File: config.mk
export PLATFORM = ihp-sg13g2
export DESIGN_NAME = fir_out_buf
export DESIGN_NICKNAME = d
export VERILOG_FILES = /design/src/rtl/fir_pkg.sv /design/src/rtl/fir_out_fifo.sv /design/src/rtl/fir_out_buf.sv
export SDC_FILE = /design/constraint.sdc
export NUM_CORES = 1
export LEC_CHECK = 0
export BUFFER_PORTS_ARGS = -buffer_cell sg13g2_buf_1
export CAP_MARGIN = 40
export CORE_ASPECT_RATIO = 0.7
export CORE_MARGIN = 25
export CORE_UTILIZATION = 45
export DETAILED_ROUTE_END_ITERATION = 6
export PLACE_DENSITY = 0.72
export SLEW_MARGIN = 20
export SYNTH_ARGS = -nofsm -noshare
export SYNTH_HDL_FRONTEND = slang
export SYNTH_HIERARCHICAL = 1
export SYNTH_SLANG_ARGS = --single-unit
File: constraint.sdc
create_clock -name clk -period 3.7 [get_ports clk]
set_clock_uncertainty 0.15 [all_clocks]
set_input_delay 0.185 -clock clk [delete_from_list [all_inputs] [get_ports clk]]
set_output_delay 0.185 -clock clk [all_outputs]
set_load 0.01 [all_outputs]
File: src/rtl/fir_pkg.sv
// Shared FIR post-processing definitions: default widths and the
// round/shift/saturate helper reused by the output-side stages.
package fir_pkg;

    localparam int unsigned FIR_PRODUCT_WIDTH = 32;
    localparam int unsigned FIR_DATAWIDTH     = 16;
    localparam int unsigned FIR_FRAC_SHIFT    = 15;
    localparam int unsigned FIR_BUF_DEPTH     = 4;

    // Working width for the helper; callers sign-extend into it and keep low bits.
    localparam int unsigned RSS_W = 64;

    typedef struct packed {
        logic [RSS_W-1:0] value;
        logic             sat;
    } rss_t;

    function automatic rss_t round_shift_sat(
        input logic signed [RSS_W-1:0] x,
        input int unsigned             frac_shift,
        input int unsigned             out_width,
        input logic                    rnd,
        input logic                    sat
    );
        logic signed [RSS_W:0] acc;
        logic signed [RSS_W:0] hi;
        logic signed [RSS_W:0] lo;
        rss_t                  r;
        acc = {x[RSS_W-1], x};
        if (rnd && (frac_shift > 0))
            acc = acc + ((RSS_W+1)'(1) << (frac_shift - 1));
        acc = acc >>> frac_shift;
        hi  = ((RSS_W+1)'(1) << (out_width - 1)) - (RSS_W+1)'(1);
        lo  = -hi - (RSS_W+1)'(1);
        r.value = acc[RSS_W-1:0];
        r.sat   = 1'b0;
        if (sat) begin
            if (acc > hi) begin
                r.value = hi[RSS_W-1:0];
                r.sat   = 1'b1;
            end else if (acc < lo) begin
                r.value = lo[RSS_W-1:0];
                r.sat   = 1'b1;
            end
        end
        return r;
    endfunction

endpackage

File: src/rtl/fir_out_fifo.sv
// Generic show-ahead FIFO: head entry always on dout, zero when empty.
module fir_out_fifo #(
    parameter int unsigned WIDTH = 16,
    parameter int unsigned DEPTH = 4
) (
    input  logic                       clk,
    input  logic                       rst,
    input  logic                       wr_req,
    input  logic [WIDTH-1:0]           din,
    input  logic                       rd_req,
    output logic [WIDTH-1:0]           dout,
    output logic                       valid,
    output logic                       full,
    output logic [$clog2(DEPTH):0]     count,
    output logic                       push_ok
);

    localparam int unsigned AW = $clog2(DEPTH);
    localparam int unsigned CW = AW + 1;

    logic [WIDTH-1:0] mem [DEPTH];
    logic [AW-1:0]    wr_ptr;
    logic [AW-1:0]    rd_ptr;
    logic             pop;

    // A write is accepted when full only if the head leaves in the same cycle.
    always_comb begin
        pop     = valid & rd_req;
        push_ok = wr_req & (~full | pop);
    end

    always_ff @(posedge clk) begin
        if (rst) begin
            wr_ptr <= '0;
            rd_ptr <= '0;
            count  <= '0;
        end else begin
            if (push_ok)
                wr_ptr <= wr_ptr + 1'b1;
            if (pop)
                rd_ptr <= rd_ptr + 1'b1;
            case ({push_ok, pop})
                2'b10:   count <= count + CW'(1);
                2'b01:   count <= count - CW'(1);
                default: count <= count;
            endcase
        end
    end

    always_ff @(posedge clk) begin
        if (!rst && push_ok)
            mem[wr_ptr] <= din;
    end

    always_comb begin
        valid = (count != '0);
        full  = (count == CW'(DEPTH));
        dout  = valid ? mem[rd_ptr] : '0;
    end

endmodule

File: src/rtl/fir_out_buf.sv
// FIR output stage: round/shift/narrow the accumulator result and buffer it
// in a show-ahead FIFO with valid/ready toward the sample sink.
module fir_out_buf
    import fir_pkg::*;
#(
    parameter int unsigned PRODUCT_WIDTH = FIR_PRODUCT_WIDTH,
    parameter int unsigned OUT_WIDTH     = FIR_DATAWIDTH,
    parameter int unsigned FRAC_SHIFT    = FIR_FRAC_SHIFT,
    parameter int unsigned DEPTH         = FIR_BUF_DEPTH
) (
    input  logic                         clk,
    input  logic                         rst,
    input  logic [PRODUCT_WIDTH-1:0]     tin_y,
    input  logic                         ld_y,
    input  logic                         rnd_en,
    input  logic                         sat_en,
    output logic [OUT_WIDTH-1:0]         tout_y,
    output logic                         tout_valid,
    input  logic                         tout_ready,
    output logic                         full,
    output logic [$clog2(DEPTH):0]       count,
    output logic                         ovf_sticky,
    output logic                         sat_sticky,
    input  logic                         clr_flags
);

    logic signed [RSS_W-1:0] x_ext;
    rss_t                    conv;
    logic [OUT_WIDTH-1:0]    conv_y;
    logic                    push_ok;
    logic                    drop;
    logic                    sat_evt;

    always_comb begin
        x_ext   = {{(RSS_W-PRODUCT_WIDTH){tin_y[PRODUCT_WIDTH-1]}}, tin_y};
        conv    = round_shift_sat(x_ext, FRAC_SHIFT, OUT_WIDTH, rnd_en, sat_en);
        conv_y  = conv.value[OUT_WIDTH-1:0];
        drop    = ld_y & ~push_ok;
        sat_evt = push_ok & conv.sat;
    end

    fir_out_fifo #(
        .WIDTH (OUT_WIDTH),
        .DEPTH (DEPTH)
    ) u_fifo (
        .clk     (clk),
        .rst     (rst),
        .wr_req  (ld_y),
        .din     (conv_y),
        .rd_req  (tout_ready),
        .dout    (tout_y),
        .valid   (tout_valid),
        .full    (full),
        .count   (count),
        .push_ok (push_ok)
    );

    // Setting beats clearing when both happen in one cycle.
    always_ff @(posedge clk) begin
        if (rst) begin
            ovf_sticky <= 1'b0;
            sat_sticky <= 1'b0;
        end else begin
            ovf_sticky <= (ovf_sticky & ~clr_flags) | drop;
            sat_sticky <= (sat_sticky & ~clr_flags) | sat_evt;
        end
    end

endmodule

==> flow_summary.ini, run 1 <==
[route]
drt_iter0_markers = 153
wl_per_cell_um = 27.30
vias = 2728
remaining_drc_errors = 0
drtPass1Iterations = 4
routed_wl_um = 12750
drt.antenna.violating_nets = 0
viasPerCell = 5.842

[final_layout]
layout.nets = 503
layout.cells.non_filler = 467
area_growth_pct = 21.72
layout_common_cells = 75 x dfrbpq_1, 75 x tiehi, 65 x buf_1, 59 x mux2_1, 20 x and2_1
layout.area.seq_um2 = 3674
num_antenna_cells = 0
multiInputGateArea_um2 = 3304
drive_gt1_share_pct = 7.066
fillers = 807

[power_and_ir_drop]
clock_power_share_pct = 34.2
power_frac_comb_pct = 11.5
p_sw_mw = 0.4592
vdd_drop_max_v = 0.009338
seqPwrFrac_pct = 54.3
leakage_nw = 469.9
total_power_mw = 2.690
sw_frac_of_total_pct = 17.07
power_density_nw_per_um2 = 304.5
p_int_mw = 2.231

[synth]
seq_area_frac_synth_pct = 50.61
yosys.area.top_type = dfrbpq_1
avgSynthCellArea_um2 = 22.47
yosys_warnings = 4
synth-main-ff-cell = dfrbpq_1
synth_seq_cells = 75
syn_inst = 323
netlist_area_um2 = 7259
synth_top_area_share_pct = 50.61
synth.distinct_cells = 33
synth_area_leaders = dfrbpq_1 51%, mux2_1 15%, mux4_1 8.4%

[timing]
worst_pin_slew_ns = 0.4705
fmaxAchievable_mhz = 462.4
fin_hold_ws_ns = 0.02362
drv_slew = 0
drv_fanout = 1
setup_viol = 0
fin_crit_ns = 2.163
fin_crit_sh_pct = 58.45
max_slew_margin_pct = 81.24
setup_tns_ns = 0
finalHoldViolations = 0
rsz0062_at_grt = no

[worst_setup_path]
start_kind = register
path_max_fanout = 8
arrival_ns = 1.83
criticalPathCategory = reg2out
cp_common_cell = buf_1
worstPathRequired_ns = 3.37
cp_cell_sequence = buf_1 -> buf_1 -> mux4_1 -> and2_1 -> buf_1
cpPeakStageDelay_ns = 0.43
worst-path-buf-inv = 3
timing.critical_path.max_delay_family = buffers and inverters
cp_slowest_cell = buf_1
cp-end-kind = output port

[clock_network]
cts_buffer_depth = 2
cts_htree_levels = 4
post-cts-setup-buffers = 0
cts_root_buf = buf_8
clock_sinks = 75
clkTransAtPathRegs_ns = 0.03
clkLatencyLatePin_ns = 0.30
cts_tree = built
cts_buffers = 17

[placement]
place_congestion = 0.4632
hpwlAfterDp_um = 10040
dp.cells = 443
port_buffers = 47

[die]
ios = 62
placementRows = 27
core_area_um2 = 15430
nWellTaps = 0
fp.dieArea_um2 = 31540
initial_utilization_pct = 47.04
die-height_um = 156.3
die_x_um = 201.8

[global_routing]
overflow = 0
grt_pass1_vias = 2909
grt_max_degree = 17
grt_pass1_wl_um = 19970
grt_antenna_before_repair = 0
grt_use_total_pct = 5.707

[status]
status = complete, but fails checks
violations = fanout limit

[job]
drv.max_cap_violation_count = 0

[worst_hold_path]
hold_path.class = in2reg
==> per-stage QoR <==
step	setup slack, ns	util (%)	cell area (um^2)
4_1_cts	1.495	57.26	8836
2_1_floorplan	2.099	-	7789
3_3_place_gp	1.679	52.02	8027
3_5_place_dp	1.646	52.02	8027
5_1_grt	1.408	57.26	8836
6_report	1.537	57.26	8836
==> logic make-up (layout without fill, tap and decap cells) <==
group | count (synthesis) | in the layout | synth area share, %
flops | 75 | 75 | 50.61
simple gates | 83 | 83 | 11.25
compound gates | 37 | 37 | 5.121
xor+xnor | 19 | 19 | 3.799
mux | 83 | 83 | 25.34
buf+inv | 24 | 95 | 3.674
other cells | 2 | 75 | 0.2000
==> power groups by stage <==
stage | clock, mW | combinational (mW) | sequential [mW]
detailed placement | 0 | 0.308 | 1.47
global placement | 0 | 0.301 | 1.46
finish | 0.921 | 0.309 | 1.46
floorplan | 0 | 0.251 | 1.44
CTS | 0.934 | 0.312 | 1.46
global route | 0.968 | 0.342 | 1.48
==> path summary, 6_finish.rpt <==
kind                                              endpoint                          from  slack (ns)  cells after the start
worst min register to register       sat_sticky$_SDFF_PP0_         sat_sticky$_SDFF_PP0_        0.15                      2
worst min-delay path                 ovf_sticky$_SDFF_PP0_                          ld_y        0.02                      3
worst max-delay path                             tout_y[6]                      register        1.54                      5
worst max register to register  u_fifo/mem[3][4]$_DFFE_PP_  u_fifo/count[2]$_SDFFE_PP0P_        2.11                      5
==> metal layers <==
layer / vias to the layer above / track usage [%] / routed length [um]
Metal3: 33 / 8.796 / 5424
Metal5: - / 0 / 0
Metal1: 1460 / - / -
Metal2: 1235 / 14.75 / 7149
Metal4: 0 / 0.02840 / 177
==> worst min-delay path: cells and delay by family <==
family / cells / cell delay [ns]
buffers and inverters: 1 / 0.12
and+or+nand+nor: 1 / 0.07
AOI/OAI and AO/OA: 1 / 0.05
==> registers in the layout (all words and copies together) (netlist names), named ones only <==
signal	count
ovf_sticky	1
sat_sticky	1
u_fifo/count	3
u_fifo/mem	64
u_fifo/rd_ptr	2
u_fifo/wr_ptr	2
==> area by class of cell <==
class | count | area share (%)
Multi-Input combinational cell | 222 | 37.39
Inverter | 6 | 0.3696
Clock buffer | 17 | 8.480
Timing Repair Buffer | 67 | 5.708
Sequential cell | 75 | 41.58
Clock inverter | 5 | 0.3080
Tie cell | 75 | 6.160
==> synth_stat cells (2+ instances only) <==
cell,number
buf_8,4
buf_2,5
a22oi_1,5
nor2b_1,5
and2_1,20
mux2_1,59
dfrbpq_1,75
nand2b_1,7
o21ai_1,15
mux2_2,8
a21oi_1,10
nand3_1,5
inv_1,6
or2_1,2
buf_4,4
nor4_1,4
a21o_1,6
nor2_1,10
mux4_1,16
xor2_1,11
and3_1,2
or3_2,3
tiehi,2
nand4_1,7
nor4_2,2
xnor2_1,8
nand2_1,10
buf_1,5
and4_1,3
==> repair_timing <==
item,CTS,global route
resized for setup,0,0
hold buffers,2,0
endpoints found under the hold margin,3,0
Power figures use the tool's default switching activity.
==> run 2: changes to the inputs <==
==> constraint.sdc (replaced) <==
create_clock -name clk -period 2.2 [get_ports clk]
set_clock_uncertainty 0.15 [all_clocks]
set_input_delay 0.11 -clock clk [delete_from_list [all_inputs] [get_ports clk]]
set_output_delay 0.11 -clock clk [all_outputs]
set_load 0.01 [all_outputs]
==> run 2 against run 1 <==
The run still ends with fanout limit unresolved. Clock-buffer cell count is the same. Register-to-register slack worse by 1.6 ns. Die area unchanged. Clock power grew 67%. Utilization increased by 0.16 points. Highest routed layer unchanged. Non-clock buffer count up 2. Via count up 0.81%. Power up 68%.
==> flow_summary.ini, run 2 (synthesis results as in run 1) <==
[die]
initial_utilization_pct = 47.04
die_x_um = 201.8
ios = 62
fp.dieArea_um2 = 31540
die-height_um = 156.3
core_area_um2 = 15430
nWellTaps = 0
placementRows = 27

[clock_network]
clkTransAtPathRegs_ns = 0.03
cts_root_buf = buf_8
post-cts-setup-buffers = 0
cts_htree_levels = 4
clkLatencyLatePin_ns = 0.29
cts_buffer_depth = 2
cts_buffers = 17
cts_tree = built
clock_sinks = 75

[route]
remaining_drc_errors = 0
routed_wl_um = 13200
drt_iter0_markers = 130
wl_metal2_um = 7240
viasPerCell = 5.864
dr_wl_metal3_um = 5592
drtPass1Iterations = 4
wl_metal4_um = 369
wl_per_cell_um = 28.15
drt.antenna.violating_nets = 0
vias = 2750

[power_and_ir_drop]
seqPwrFrac_pct = 54.3
clock_power_share_pct = 34.1
power_density_nw_per_um2 = 510.3
p_int_mw = 3.752
vdd_drop_max_v = 0.004461
p_sw_mw = 0.7700
power_frac_comb_pct = 11.6
sw_frac_of_total_pct = 17.03
leakage_nw = 468.1

[timing]
finalHoldViolations = 0
max_slew_margin_pct = 86.19
worst_pin_slew_ns = 0.3463
fin_crit_sh_pct = 76.94
setup_viol = 0
fin_hold_ws_ns = 0.01013
fmaxAchievable_mhz = 590.8
worst_slack_ns = 0.5074
setup_tns_ns = 0
drv_fanout = 1
fin_crit_ns = 1.693
rsz0062_at_grt = no
drv_slew = 0

[final_layout]
layout_common_cells = 75 x dfrbpq_1, 75 x tiehi, 65 x buf_1, 59 x mux2_1, 20 x and2_1
largest_register_ffs = 64
layout.area.seq_um2 = 3674
area_growth_pct = 22.07
fillers = 797
top_regs = u_fifo/mem x64, u_fifo/count x3
largest_register = u_fifo/mem
multiInputGateArea_um2 = 3304
num_antenna_cells = 0
drive_gt1_share_pct = 7.249
layout.cells.non_filler = 469
stdcell_area_um2 = 8862
layout.nets = 505

[worst_setup_path]
timing.critical_path.max_delay_family = flip-flops
path_max_fanout = 7
cpPeakStageDelay_ns = 0.39
cp_slowest_cell = dfrbpq_1
start_kind = register
worst-path-buf-inv = 2
criticalPathCategory = reg2out
worstPathRequired_ns = 1.94
arrival_ns = 1.43
cp_cell_sequence = buf_2 -> mux4_1 -> and2_1 -> buf_1
cp-end-kind = output port

[global_routing]
grt_pass1_vias = 2974
grt_max_degree = 17
grt_antenna_before_repair = 0
grt_pass1_wl_um = 20670
overflow = 0
grt_use_total_pct = 5.916

[status]
status = complete, but fails checks
violations = fanout limit

[placement]
post-place-ws_ns = 0.3719
dp.cells = 444
port_buffers = 47
place_congestion = 0.4601
hpwlAfterDp_um = 10020
dpl-instance-area_um2 = 8036

[worst_hold_path]
hold_path.class = in2reg

[job]
drv.max_cap_violation_count = 0
run 2: what timing repair did:
| item | 4_1_cts | 5_1_grt |
|---|---|---|
| hold buffers | 3 | 0 |
| gates resized for setup | 0 | 0 |
| hold endpoints to repair | 5 | 0 |
run 2: final timing paths:
check | startpoint | endpoint | slack (ns) | cells past startpoint
max reg2reg | u_fifo/count[2]$_SDFFE_PP0P_ | ovf_sticky$_SDFF_PP0_ | 0.52 | 6
min | tout_ready | u_fifo/rd_ptr[1]$_SDFFE_PP0P_ | 0.01 | 4
max | register | tout_y[9] | 0.51 | 4
min reg2reg | u_fifo/mem[1][13]$_DFFE_PP_ | u_fifo/mem[1][13]$_DFFE_PP_ | 0.16 | 1
run 2: power by group through the flow:
stage / Clock, mW / Combinational (mW) / Sequential, mW
6_report: 1.54 / 0.524 / 2.46
5_1_grt: 1.63 / 0.581 / 2.49
4_1_cts: 1.57 / 0.530 / 2.46
3_5_place_dp: 0 / 0.519 / 2.48
3_3_place_gp: 0 / 0.503 / 2.46
2_1_floorplan: 0 / 0.421 / 2.42
run 2: tightest hold or removal path: stages:
cell and delay (ns):
buf_1 0.11, nand3_1 0.08, xor2_1 0.07, nor2_1 0.04
run 2: per-layer routing:
layer	track usage, %	vias up	share of wire, %
Metal5	0	-	0
Metal4	0	0	2.8
Metal3	9.258	45	42
Metal2	15.14	1242	55
Metal1	-	1463	-
run 2: final cells by class:
| cell class | count | area share [%] |
|---|---|---|
| sequential | 75 | 41.46 |
| multi-input combinational | 222 | 37.28 |
| clock buffer | 17 | 8.456 |
| tie | 75 | 6.143 |
| timing repair buffer | 69 | 5.979 |
| inverter | 6 | 0.3686 |
| clock inverter | 5 | 0.3071 |
run 2: stage by stage:
stage	total power [mW]	utilization (%)
after floorplan	2.845	-
after global placement	2.966	52.08
after detailed placement	2.996	52.08
after CTS	4.566	57.43
after global routing	4.705	57.43
final	4.522	57.43
